--- src/rtl/parity_arbiter_ctrl.sv ---
// parity_arbiter_ctrl: round-robin owner of one shared parity generator.
// Two byte-stream requesters, one burst at a time, parity+count response.
module parity_arbiter_ctrl #(
  parameter int CNT_W = 8
) (
  input  logic             clk,
  input  logic             rst,
  input  logic             odd_mode,
  input  logic             req0_valid,
  input  logic [7:0]       req0_data,
  input  logic             req0_last,
  output logic             req0_ready,
  input  logic             req1_valid,
  input  logic [7:0]       req1_data,
  input  logic             req1_last,
  output logic             req1_ready,
  output logic [7:0]       par_data,
  input  logic             par_bit,
  output logic             resp_valid,
  output logic             resp_id,
  output logic             resp_parity,
  output logic [CNT_W-1:0] resp_count,
  input  logic             resp_ready
);

  typedef enum logic [1:0] {
    IDLE,
    BUSY,
    RESP
  } state_t;

  localparam logic [CNT_W-1:0] CNT_MAX = '1;

  state_t           state;
  logic             grant;
  logic             prio;
  logic             acc;
  logic             odd_q;
  logic [CNT_W-1:0] cnt;

  logic             busy;
  logic             any_req;
  logic             win;
  logic             sel_valid;
  logic             sel_last;
  logic [7:0]       sel_data;
  logic             hs;
  logic             acc_nxt;
  logic [CNT_W-1:0] cnt_nxt;

  assign busy    = (state == BUSY);
  assign any_req = req0_valid | req1_valid;

  // priority holder wins when valid, otherwise the other one
  assign win = prio ? req1_valid : ~req0_valid;

  assign req0_ready = busy & ~grant;
  assign req1_ready = busy & grant;

  assign sel_valid = grant ? req1_valid : req0_valid;
  assign sel_last  = grant ? req1_last : req0_last;
  assign sel_data  = grant ? req1_data : req0_data;

  assign par_data = busy ? sel_data : 8'h00;

  assign hs      = busy & sel_valid;
  assign acc_nxt = acc ^ par_bit;
  assign cnt_nxt = (cnt == CNT_MAX) ? cnt : cnt + 1'b1;

  always_ff @(posedge clk or posedge rst) begin
    if (rst) begin
      state       <= IDLE;
      grant       <= 1'b0;
      prio        <= 1'b0;
      acc         <= 1'b0;
      odd_q       <= 1'b0;
      cnt         <= '0;
      resp_valid  <= 1'b0;
      resp_id     <= 1'b0;
      resp_parity <= 1'b0;
      resp_count  <= '0;
    end else begin
      unique case (state)
        IDLE: begin
          if (any_req) begin
            grant <= win;
            acc   <= 1'b0;
            cnt   <= '0;
            odd_q <= odd_mode;
            state <= BUSY;
          end
        end
        BUSY: begin
          if (hs) begin
            acc <= acc_nxt;
            cnt <= cnt_nxt;
            if (sel_last) begin
              state       <= RESP;
              resp_valid  <= 1'b1;
              resp_id     <= grant;
              resp_parity <= acc_nxt ^ odd_q;
              resp_count  <= cnt_nxt;
            end
          end
        end
        RESP: begin
          if (resp_ready) begin
            state       <= IDLE;
            prio        <= ~grant;
            resp_valid  <= 1'b0;
            resp_id     <= 1'b0;
            resp_parity <= 1'b0;
            resp_count  <= '0;
          end
        end
        default: state <= IDLE;
      endcase
    end
  end

endmodule

--- config.mk ---
export PLATFORM = ihp-sg13g2
export DESIGN_NAME = parity_arbiter_ctrl
export DESIGN_NICKNAME = d
export VERILOG_FILES = /design/src/rtl/parity_arbiter_ctrl.sv
export SDC_FILE = /design/constraint.sdc
export NUM_CORES = 1
export LEC_CHECK = 0
export ABC_AREA = 1
export BUFFER_PORTS_ARGS = -buffer_cell sg13g2_buf_4
export CAP_MARGIN = 15
export CORE_MARGIN = 20
export CORE_UTILIZATION = 55
export DETAILED_ROUTE_END_ITERATION = 16
export PLACE_DENSITY = 0.95
export SYNTH_ARGS = -nofsm -noshare
export SYNTH_HDL_FRONTEND = slang
export SYNTH_SLANG_ARGS = --single-unit
--- constraint.sdc ---
create_clock -name clk -period 2.2 [get_ports clk]
set_input_delay 0 -clock clk [delete_from_list [all_inputs] [get_ports clk]]
set_output_delay 0 -clock clk [all_outputs]
set_load 0.02 [all_outputs]
==> results.md, run 1 <==
- Status: completed
- Routability cong.: 0.6529
- Worst Skew: 0.007610 ns
- Hold Path Class: input pin to flop
- Clk pwr share: 0.088
- Wl on Metal2: 2.632 mm
- Fin util: 0.7917
- Switching fraction of total power: 0.3199
- Largest net degree at the start of global routing: 9
- Most common cell in the netlist: nand2_1
- XOR/XNOR share of the synthesized area: 0.02992
- Finished Layout Cells: 232
- Relative slew slack: 0.8889
- Ys flop type: dfrbpq_1
- Fillers: 160
- Crit start category: flop
- DIE WIDTH: 106.4 µm
- Setup CP Type: flop to flop
- Area leader, netlist: dfrbpq_1
- Simple-gate share of the synthesized area: 0.3179
- Well Taps: 0
- Core Area: 4006 µm²
- Metal4 wire len: 256 µm
- Fraction of layout cells with a size suffix above 1: 0.2241
- Post-Route WL: 5.228 mm
- H-Tree Depth: 2
- RR Endpoint: resp_count[6]$_DFFE_PP0P_
- Crit path cell chain: inv_1 > nand2_1 > nor2b_1 > nand2_1 > nand3_1 > nor2_1 > buf_1 > nand3_1 > nand2_1
- Sw Pwr: 515.1 µW
- Period utilisation layout: 0.6080
- Pre-CTS WS: 0.9192 ns
- Crit path max-delay cell type: dfrbpq_1
- DRT antenna net count: 0
- Fmax: 747.6 MHz
- Worst path bufs/invs: 2
- Num ports: 46
- # Post-CTS Setup Buffers: 0
- CP endpoint kind: flop
- Compound-gate portion of the synthesized area: 0.07255
- Setup slack, reg-to-reg: 0.86 ns
- Top post-synthesis cells by area: dfrbpq_1, nand2_1, o21ai_1
- CTS sink cnt: 25
- Yosys reg bits: 25
- RR Startpoint: state[1]$_DFFE_PP0P_
- Buffers on Ports: 45
- Cell Rows: 16
- Net count, final: 256
- Count of cell types in the netlist: 18
- Ant diodes: 0
- Int Power: approximately 1100 µW
- Synth Area per Inst: 13.94 µm²
- Lkg Pwr: 0.07895 µW
- Hold Crit Depth: 3
- Worst-case reg-to-reg path depth: 9
- Reg power frac: 0.521
- Vias: 1290
- PwrDens: 507.7 nW/µm²
- Largest stage delay, worst path: ~0.21 ns
- Drt first-iter violations: 116
- Die Area: 11320 µm²
- Comb pwr share: 0.392
- Setup Viol. Count Final: 0
- Register area share after synthesis: 0.5049
- Worst Path Required: around 2.3 ns
- Final hold vios: 0
- Top cell type's share of synthesized area: 0.5049
- Vias in the first global route: about 1.3k
- Die height: 106.4 µm
- Least-Margin Pin Slew: around 0.28 ns
- CTS buffer count: 5
- Detail Placement HPWL: 4.394 mm
- Synthesized net count: 199
- Overall routing resource usage: 0.07012
- Yosys warns: 1
- Worst-Skew Late Latency: between 0.15 and 0.2 ns
- Global-route wire length before repair: 8.467 mm
- Crit-path most repeated cell: nand2_1
- Metal3 routed WL: 2.339 mm
- Initial core utilization: 0.6055
- DR pass1 iterations: 4
- Total grt overflow: 0
- Worst Hold End: state[1]$_DFFE_PP0P_
- Largest family of logic cells by synthesized area: simple AND/OR/NAND/NOR gates
- Routed length per instance: approximately 23 µm
- Max-fanout violation count: 0
- Crit path max fanout: 8
- Synth top cells by count: nand2_1, dfrbpq_1, inv_1
- Top delay family on crit path: simple AND/OR/NAND/NOR gates
- Antenna violations before repair: 0
- Setup tns final: 0 ns
- MaxCap Viol Count: 0
- Max-slew violations: 0
- Remaining DRCs: 0
- Average via count per standard cell: 5.560
- Clock Path Buffers: 2
- CP arrival: 1.41 ns
- Area growth from synthesis to layout: 30.74%
- Cells after Synth: 174
- RSZ-0062 raised after global routing: false
- Max IR drop VDD: 0.003608 V
- Mapped Area: 2426 µm²
- Clock transition at path regs: 0.07 ns
- Placed cell count: 222
- Clock Tree Root: buf_2
- Worst setup margin: 0.8624 ns
- CTS tree: done
- Multiplexer share of the synthesized area: 0.007479
- Final Critical Period: 1.338 ns
- Hold path startpoint: resp_ready
[registers in the layout, summed over array words and instances (netlist names)]
register	flops
cnt	8
resp_count	8
state	2
acc	1
grant	1
odd_q	1
prio	1
resp_id	1
resp_parity	1
resp_valid	1
[what timing repair did]
action	CTS	global route
endpoints found under the hold margin	2	0
resized for setup	0	0
setup endpoints to repair	0	0
hold buffers	2	0
[layout make-up]
class | instances | area (µm²) | area share
sequential | 25 | 1225 | 0.3862
clock inverter | 3 | 16.33 | 0.005149
timing repair buffer | 54 | 736.6 | 0.2323
clock buffer | 5 | 45.36 | 0.01430
multi-input combinational | 125 | 1038 | 0.3272
inverter | 20 | 110.7 | 0.03490
[kinds of logic after synthesis]
kind of cell	after synthesis
AOI/OAI and AO/OA	19
xor gates and xnor gates	5
buffers and inverters	24
DFF	25
muxes	1
and+or+nand+nor	100
[power groups by stage]
stage | clock [µW] | combinational [µW] | sequential, µW
global route | 162 | 704 | 846
global placement | 0 | 601 | 845
floorplan | 0 | 379 | 860
detailed placement | 0 | 625 | 851
CTS | 145 | 632 | 839
finish | 141 | 631 | 838
[per-stage QoR]
stage | total power (µW) | area (µm²) | hold slack, ns
2_1_floorplan | 1239 | 2426 | 0.1089
3_3_place_gp | 1446 | 3077 | 0.1852
3_5_place_dp | 1476 | 3077 | 0.1836
4_1_cts | 1615 | 3172 | 0.02572
5_1_grt | 1712 | 3172 | 0.02080
6_report | 1610 | 3172 | 0.02988
[placed cells by master (no fill, tap or decap), types with 2 or more instances in the layout]
| cell | Yosys | routed |
|---|---|---|
| nand2_1 | 77 | 77 |
| nand2b_1 | 6 | 6 |
| a21oi_1 | 3 | 3 |
| xnor2_1 | 3 | 3 |
| buf_4 | 3 | 45 |
| buf_2 | 1 | 5 |
| o21ai_1 | 15 | 15 |
| dlygate4sd3_1 | 0 | 2 |
| inv_1 | 19 | 22 |
| xor2_1 | 2 | 2 |
| nand4_1 | 3 | 3 |
| dfrbpq_1 | 25 | 25 |
| nor2b_1 | 2 | 2 |
| nand3_1 | 6 | 6 |
| buf_1 | 0 | 7 |
| nor2_1 | 5 | 5 |
[per-layer routing]
metal,track usage,vias up,share of wire
Metal3,0.1052,48,0.45
Metal2,0.1856,569,0.50
Metal5,0,-,0
Metal1,-,673,-
Metal4,0,0,0.049
[worst max path at each step]
stage | cells past startpoint | to | startpoint | slack [ns]
after detailed placement | 9 | resp_count[6]$_DFFE_PP0P_ | state[1]$_DFFE_PP0P_ | 0.92
after CTS | 9 | resp_count[6]$_DFFE_PP0P_ | state[1]$_DFFE_PP0P_ | 0.88
after global placement | 9 | resp_count[6]$_DFFE_PP0P_ | state[1]$_DFFE_PP0P_ | 0.94
final | 9 | resp_count[6]$_DFFE_PP0P_ | state[1]$_DFFE_PP0P_ | 0.86
after floorplan | 8 | resp_valid$_DFFE_PP0P_ | state[1]$_DFFE_PP0P_ | 1.08
after global routing | 9 | resp_count[6]$_DFFE_PP0P_ | state[1]$_DFFE_PP0P_ | 0.70
[worst reg2reg max path, delay by kind of cell (launching register included)]
kind | cells | stage delay, ns
simple gates | 7 | 0.76
buf+inv | 2 | 0.26
flops | 1 | 0.21
No activity file was read; power rests on OpenSTA's default activity.
==> inputs of run 2 (changes only) <==
Settings changed: CORE_UTILIZATION 55 to 52, PLACE_DENSITY 0.95 to 0.91.
Clock period 2.2 ns to 1.4 ns, I/O delays scaled along.
==> run 2 against run 1 <==
Net effect:
- utilization fell by 4.8 points
- clock skew shrank 0.00084 ns
- combinational power rose by 62%
- sequential cell count unchanged
- design area grew 1.9%
- critical path depth grew 1
- cell count up 1.7%
- sequential share of layout area down 0.74 points
- global-route usage shrank 0.82 points
- worst hold slack improved by 0.017 ns
- non-clock buffer count increased by 4
- clock power rose by 62%
- largest cell class unchanged
- largest power group unchanged
==> results.md, run 2 (synthesis results as in run 1) <==
- Setup tns final: 0 ns (unchanged)
- Fin util: 0.7434 (was 0.7917)
- Commonest cells after routing, fill and taps aside: nand2_1, buf_4, dfrbpq_1, inv_1, o21ai_1 (unchanged)
- Top delay family on crit path: simple AND/OR/NAND/NOR gates (unchanged)
- Well Taps: 0 (unchanged)
- Net count, final: 260 (was 256)
- Max-slew violations: 0 (unchanged)
- Vias in the first global route: 1253 (was 1322)
- H-Tree Depth: 2 (unchanged)
- Crit path cell chain: inv_1 > nand2_1 > nor2_2 > nand2_1 > nand2_1 > a21oi_1 > nand2b_1 > buf_1 > nand2_1 > nand2_1 (was inv_1 > nand2_1 > nor2b_1 > nand2_1 > nand3_1 > nor2_1 > buf_1 > nand3_1 > nand2_1)
- CTS tree: done (unchanged)
- Multi-input logic area: 1045 µm² (was 1038 µm²)
- Area growth from synthesis to layout: 33.28% (was 30.74%)
- Routed length per instance: 21.02 µm (was 22.53 µm)
- Period utilisation layout: 0.8787 (was 0.6080)
- Core Area: 4349 µm² (was 4006 µm²)
- Fraction of layout cells with a size suffix above 1: 0.2331 (was 0.2241)
- Crit-path most repeated cell: nand2_1 (unchanged)
- Max-fanout violation count: 0 (unchanged)
- Hold path startpoint: par_bit (was resp_ready)
- Largest stage delay, worst path: 0.20 ns (was 0.21 ns)
- DIE WIDTH: 108.3 µm (was 106.4 µm)
- Average via count per standard cell: 5.263 (was 5.560)
- Fmax: 812.9 MHz (was 747.6 MHz)
- CTS sink cnt: 25 (unchanged)
- Overall routing resource usage: 0.06196 (was 0.07012)
- Worst-Skew Late Latency: 0.21 ns (was 0.19 ns)
- Max IR drop VDD: 0.006143 V (was 0.003608 V)
- Antenna violations before repair: 0 (unchanged)
- Crit path max fanout: 6 (was 8)
- Fillers: 217 (was 160)
- Lkg Pwr: 0.09037 µW (was 0.07895 µW)
- RSZ-0062 raised after global routing: false (unchanged)
- Setup Viol. Count Final: 0 (unchanged)
- Worst Path Required: 1.49 ns (was 2.27 ns)
- DR pass1 iterations: 4 (unchanged)
- Post-Route WL: 4.960 mm (was 5.228 mm)
- Clock Path Buffers: 2 (unchanged)
- Buffers on Ports: 45 (unchanged)
- Setup CP Type: flop to flop (unchanged)
- Worst Skew: 0.006769 ns (was 0.007610 ns)
- CP endpoint kind: flop (unchanged)
- Final hold vios: 0 (unchanged)
- CTS buffer count: 5 (unchanged)
- Ant diodes: 0 (unchanged)
- Worst-case reg-to-reg path depth: 10 (was 9)
- Clock Tree Root: buf_2 (unchanged)
- Largest net degree at the start of global routing: 9 (unchanged)
- DRT antenna net count: 0 (unchanged)
- Global-route wire length before repair: 7.934 mm (was 8.467 mm)
- Initial core utilization: 0.5578 (was 0.6055)
- Largest registers: cnt x8, resp_count x8, state x2 (unchanged)
- Hold Path Class: input pin to flop (unchanged)
- Worst path bufs/invs: 2 (unchanged)
- Hold Crit Depth: 4 (was 3)
- Die height: 108.3 µm (was 106.4 µm)
- CP arrival: 1.32 ns (was 1.41 ns)
- Vias: 1242 (was 1290)
- Cell Rows: 17 (was 16)
- MaxCap Viol Count: 0 (unchanged)
- Relative slew slack: 0.9116 (was 0.8889)
- Remaining DRCs: 0 (unchanged)
- Num ports: 46 (unchanged)
- Detail Placement HPWL: 4.103 mm (was 4.394 mm)
- Least-Margin Pin Slew: 0.2216 ns (was 0.2785 ns)
- Die Area: 11730 µm² (was 11320 µm²)
- PwrDens: 791.9 nW/µm² (was 507.7 nW/µm²)
- Crit path max-delay cell type: dfrbpq_1 (unchanged)
- Routability cong.: 0.6061 (was 0.6529)
- Status: completed (unchanged)
- Clock transition at path regs: 0.07 ns (about the same)
- Setup slack, reg-to-reg: 0.17 ns (was 0.86 ns)
- Final Critical Period: 1.230 ns (was 1.338 ns)
- Total grt overflow: 0 (unchanged)
- Register area: 1225 µm² (unchanged)
- Commonest non-fill, non-tap cell in the layout: nand2_1 (unchanged)
- # Post-CTS Setup Buffers: 0 (unchanged)
- RR Endpoint: resp_count[2]$_DFFE_PP0P_ (was resp_count[6]$_DFFE_PP0P_)
- RR Startpoint: state[1]$_DFFE_PP0P_ (unchanged)
- Drt first-iter violations: 73 (was 116)
- Crit start category: flop (unchanged)
- Worst Hold End: acc$_DFFE_PP0P_ (was state[1]$_DFFE_PP0P_)
==> run 2: cell count changes in the layout (fill, tap and decap cells not counted) <==
| cell | change |
|---|---|
| nor2_1 | -1 |
| buf_8 | +1 |
| nor2b_2 | +1 |
| nor2_2 | +1 |
| nor2b_1 | -1 |
| dlygate4sd3_1 | +1 |
| buf_1 | +2 |
==> run 2: worst max-delay path by stage <==
stage | start | end | slack (ns) | cells after the start
2_1_floorplan | state[1]$_DFFE_PP0P_ | resp_valid$_DFFE_PP0P_ | 0.28 | 8
3_3_place_gp | state[1]$_DFFE_PP0P_ | resp_count[3]$_DFFE_PP0P_ | 0.22 | 10
3_5_place_dp | state[1]$_DFFE_PP0P_ | resp_count[3]$_DFFE_PP0P_ | 0.15 | 10
4_1_cts | state[1]$_DFFE_PP0P_ | resp_count[2]$_DFFE_PP0P_ | 0.12 | 10
5_1_grt | state[1]$_DFFE_PP0P_ | resp_id$_DFFE_PP0P_ | 0.04 | 10
6_report | state[1]$_DFFE_PP0P_ | resp_count[2]$_DFFE_PP0P_ | 0.17 | 10
==> run 2: cell type report <==
| cell class | count | area share |
|---|---|---|
| Multi-Input combinational cell | 125 | 0.3232 |
| Timing Repair Buffer | 58 | 0.2447 |
| Clock buffer | 5 | 0.01403 |
| Clock inverter | 3 | 0.005051 |
| Sequential cell | 25 | 0.3788 |
| Inverter | 20 | 0.03423 |
==> run 2: report_power, final <==
part           internal, µW  switching, µW  total, µW
Sequential             1230           87.7       1320
Clock                  78.3            150        228
Combinational           446            569       1020
Total                  1750            806       2560
==> run 2: timing repair <==
| item | in CTS | in global routing |
|---|---|---|
| hold endpoints to repair | 3 | 0 |
| gates resized for setup | 0 | 2 |
| hold buffers | 3 | 0 |
| setup endpoints to repair | 0 | 6 |
==> run 2: routing by layer <==
layer | wire [µm] | track usage | up-vias
Metal1 | - | - | 681
Metal2 | 2406 | 0.1485 | 532
Metal3 | 2420 | 0.1047 | 29
Metal4 | 133 | 0 | 0
Metal5 | 0 | 0 | -
==> run 2: worst register-to-register path: stages (launching register included) <==
cell,delay [ns]
dfrbpq_1,0.20
inv_1,0.05
nand2_1,0.14
nor2_2,0.12
nand2_1,0.11
nand2_1,0.07
a21oi_1,0.04
nand2b_1,0.12
buf_1,0.15
nand2_1,0.07
nand2_1,0.04
==> run 2: through the flow <==
step / hold WS (ns) / cells / cell area, µm² / setup slack, ns / total power (µW)
after floorplan: 0.1089 / 174 / 2426 / 0.2835 / 1948
after global placement: 0.1810 / 225 / 3115 / 0.2154 / 2319
after detailed placement: 0.1810 / 225 / 3115 / 0.1536 / 2336
after CTS: 0.03619 / 236 / 3226 / 0.1240 / 2560
after global routing: 0.03514 / 236 / 3233 / 0.03837 / 2709
final: 0.04710 / 236 / 3233 / 0.1699 / 2561
==> inputs of run 3 (changes only) <==
Settings changed: PLACE_DENSITY 0.91 to 0.92, SLEW_MARGIN set to 40.
==> run 3 against run 2 <==
Net effect:
- design area is 1.0% lower
- utilization shrank 0.75 points
- first-iteration DRC count down 23%
==> results.md, run 3 (synthesis results as in run 1) <==
- Area growth from synthesis to layout: 31.94% (was 33.28%)
- Final hold vios: 0 (unchanged)
- Net count, final: 258 (was 260)
- CP arrival: 1.32 ns (about the same)
- Commonest cells after routing, fill and taps aside: nand2_1, buf_4, dfrbpq_1, inv_1, o21ai_1 (unchanged)
- Ant diodes: 0 (unchanged)
- Setup tns final: 0 ns (unchanged)
- Overall routing resource usage: 0.05920 (was 0.06196)
- Core Area: 4349 µm² (unchanged)
- CTS tree: done (unchanged)
- Vias: 1223 (was 1242)
- Period utilisation layout: 0.8833 (was 0.8787)
- Setup CP Type: flop to flop (unchanged)
- Crit path max-delay cell type: dfrbpq_1 (unchanged)
- # Post-CTS Setup Buffers: 0 (unchanged)
- DRT antenna net count: 0 (unchanged)
- Buffers on Ports: 45 (unchanged)
- DIE WIDTH: 108.3 µm (unchanged)
- Max-fanout violation count: 0 (unchanged)
- Status: completed (unchanged)
- Largest stage delay, worst path: 0.20 ns (about the same)
- PwrDens: 789.4 nW/µm² (was 791.9 nW/µm²)
- Worst-Skew Late Latency: 0.20 ns (was 0.21 ns)
- Worst Skew: 0.007186 ns (was 0.006769 ns)
- Worst setup margin: 0.1634 ns (was 0.1699 ns)
- Fraction of layout cells with a size suffix above 1: 0.2436 (was 0.2331)
- Fmax: 808.7 MHz (was 812.9 MHz)
- Pwr Total: 2527 µW (was 2561 µW)
- Fillers: 215 (was 217)
- Cell Rows: 17 (unchanged)
- Clock Path Buffers: 2 (unchanged)
- CTS sink cnt: 25 (unchanged)
- Routed length per instance: 20.47 µm (was 21.02 µm)
- Die height: 108.3 µm (unchanged)
- Remaining DRCs: 0 (unchanged)
- Wl on Metal2: 2.789 mm (was 2.406 mm)
- Hold Path Class: input pin to flop (unchanged)
- Clock Tree Root: buf_2 (unchanged)
- Well Taps: 0 (unchanged)
- Least-Margin Pin Slew: 0.3727 ns (was 0.2216 ns)
- Final Critical Period: 1.237 ns (was 1.230 ns)
- Antenna violations before repair: 0 (unchanged)
- RSZ-0062 raised after global routing: false (unchanged)
- Crit start category: flop (unchanged)
- Post-Route WL: 4.790 mm (was 4.960 mm)
- Largest registers: cnt x8, resp_count x8, state x2 (unchanged)
- Crit path max fanout: 8 (was 6)
- Metal3 routed WL: 1.960 mm (was 2.420 mm)
- Setup Viol. Count Final: 0 (unchanged)
- Global-route wire length before repair: 7.855 mm (was 7.934 mm)
- Drt first-iter violations: 56 (was 73)
- Average via count per standard cell: 5.226 (was 5.263)
- Pre-CTS WS: 0.09237 ns (was 0.1536 ns)
- Die Area: 11730 µm² (unchanged)
- Crit-path most repeated cell: nand2_1 (unchanged)
- Relative slew slack: 0.8514 (was 0.9116)
- Clock transition at path regs: 0.07 ns (about the same)
- H-Tree Depth: 2 (unchanged)
- Metal4 wire len: 40 µm (was 133 µm)
- Total grt overflow: 0 (unchanged)
- CP endpoint kind: flop (unchanged)
- Vias in the first global route: 1291 (was 1253)
- DR pass1 iterations: 4 (unchanged)
- Routability cong.: 0.5467 (was 0.6061)
- Fin util: 0.7359 (was 0.7434)
- Num ports: 46 (unchanged)
- Commonest non-fill, non-tap cell in the layout: nand2_1 (unchanged)
- Largest net degree at the start of global routing: 9 (unchanged)
- Detail Placement HPWL: 4.030 mm (was 4.103 mm)
- Max IR drop VDD: 0.006324 V (was 0.006143 V)
- MaxCap Viol Count: 0 (unchanged)
- Worst path bufs/invs: 2 (unchanged)
- Max-slew violations: 0 (unchanged)
- CTS buffer count: 5 (unchanged)
- Worst Path Required: 1.49 ns (about the same)
- Top delay family on crit path: simple AND/OR/NAND/NOR gates (unchanged)
- Initial core utilization: 0.5578 (unchanged)
- Crit path cell chain: inv_1 > nand2_1 > nor2b_2 > nand2_1 > nand3_1 > nor2_2 > buf_2 > nand3_1 > nand2_1 (was inv_1 > nand2_1 > nor2_2 > nand2_1 > nand2_1 > a21oi_1 > nand2b_1 > buf_1 > nand2_1 > nand2_1)
- Lkg Pwr: 0.09221 µW (was 0.09037 µW)
[run 3: changes by cell type in the layout (fill, tap and decap cells not counted), sizes merged]
cell	change
buf	-1
dlygate4sd3	-1
[run 3: stage by stage]
stage	area, µm²	cells	hold WS (ns)
floorplan	2426	174	0.1089
global placement	3092	224	0.1948
detailed placement	3092	224	0.1883
CTS	3186	234	0.02446
global route	3201	234	0.01059
finish	3201	234	0.03377
[run 3: path summary, 6_finish.rpt]
check	startpoint	to	slack (ns)	cells after the start
max in group asynchronous	rst	cnt[1]$_DFFE_PP0P_	0.97	3
worst min-delay path	resp_ready	prio$_DFFE_PP0P_	0.03	3
worst max-delay path	state[1]$_DFFE_PP0P_	resp_count[6]$_DFFE_PP0P_	0.16	9
worst min register to register	resp_id$_DFFE_PP0P_	resp_id$_DFFE_PP0P_	0.30	2
min in group asynchronous	rst	grant$_DFFE_PP0P_	0.12	2
worst max register to register	state[1]$_DFFE_PP0P_	resp_count[6]$_DFFE_PP0P_	0.16	9
[run 3: what timing repair did]
action,in CTS,in global routing
setup endpoints to repair,0,10
gates resized for setup,0,5
hold buffers,2,0
hold endpoints to repair,2,0
[run 3: power breakdown]
group / total, µW / switching (µW) / internal (µW)
registers: 1320 / 85.6 / 1230
logic: 992 / 562 / 429
clock network: 219 / 141 / 78.2
[run 3: final cells by class]
class / count / area, µm² / area share
repair buffers: 56 / 754.8 / 0.2358
clock buffers: 5 / 45.36 / 0.01417
inverters: 20 / 110.7 / 0.03458
clock inverters: 3 / 16.33 / 0.005102
multi-input cells: 125 / 1049 / 0.3277
flip-flops and latches: 25 / 1225 / 0.3827
[run 3: metal layers]
layer | vias up | GRT usage | share of wire
Metal5 | - | 0 | 0
Metal4 | 0 | 0 | 0.0084
Metal3 | 9 | 0.08548 | 0.41
Metal2 | 535 | 0.1614 | 0.58
Metal1 | 679 | - | -
[run 3: worst reg2reg max path: stages, from the launching register on]
cell	delay, ns
dfrbpq_1	0.20
inv_1	0.06
nand2_1	0.10
nor2b_2	0.07
nand2_1	0.08
nand3_1	0.17
nor2_2	0.14
buf_2	0.15
nand3_1	0.10
nand2_1	0.04
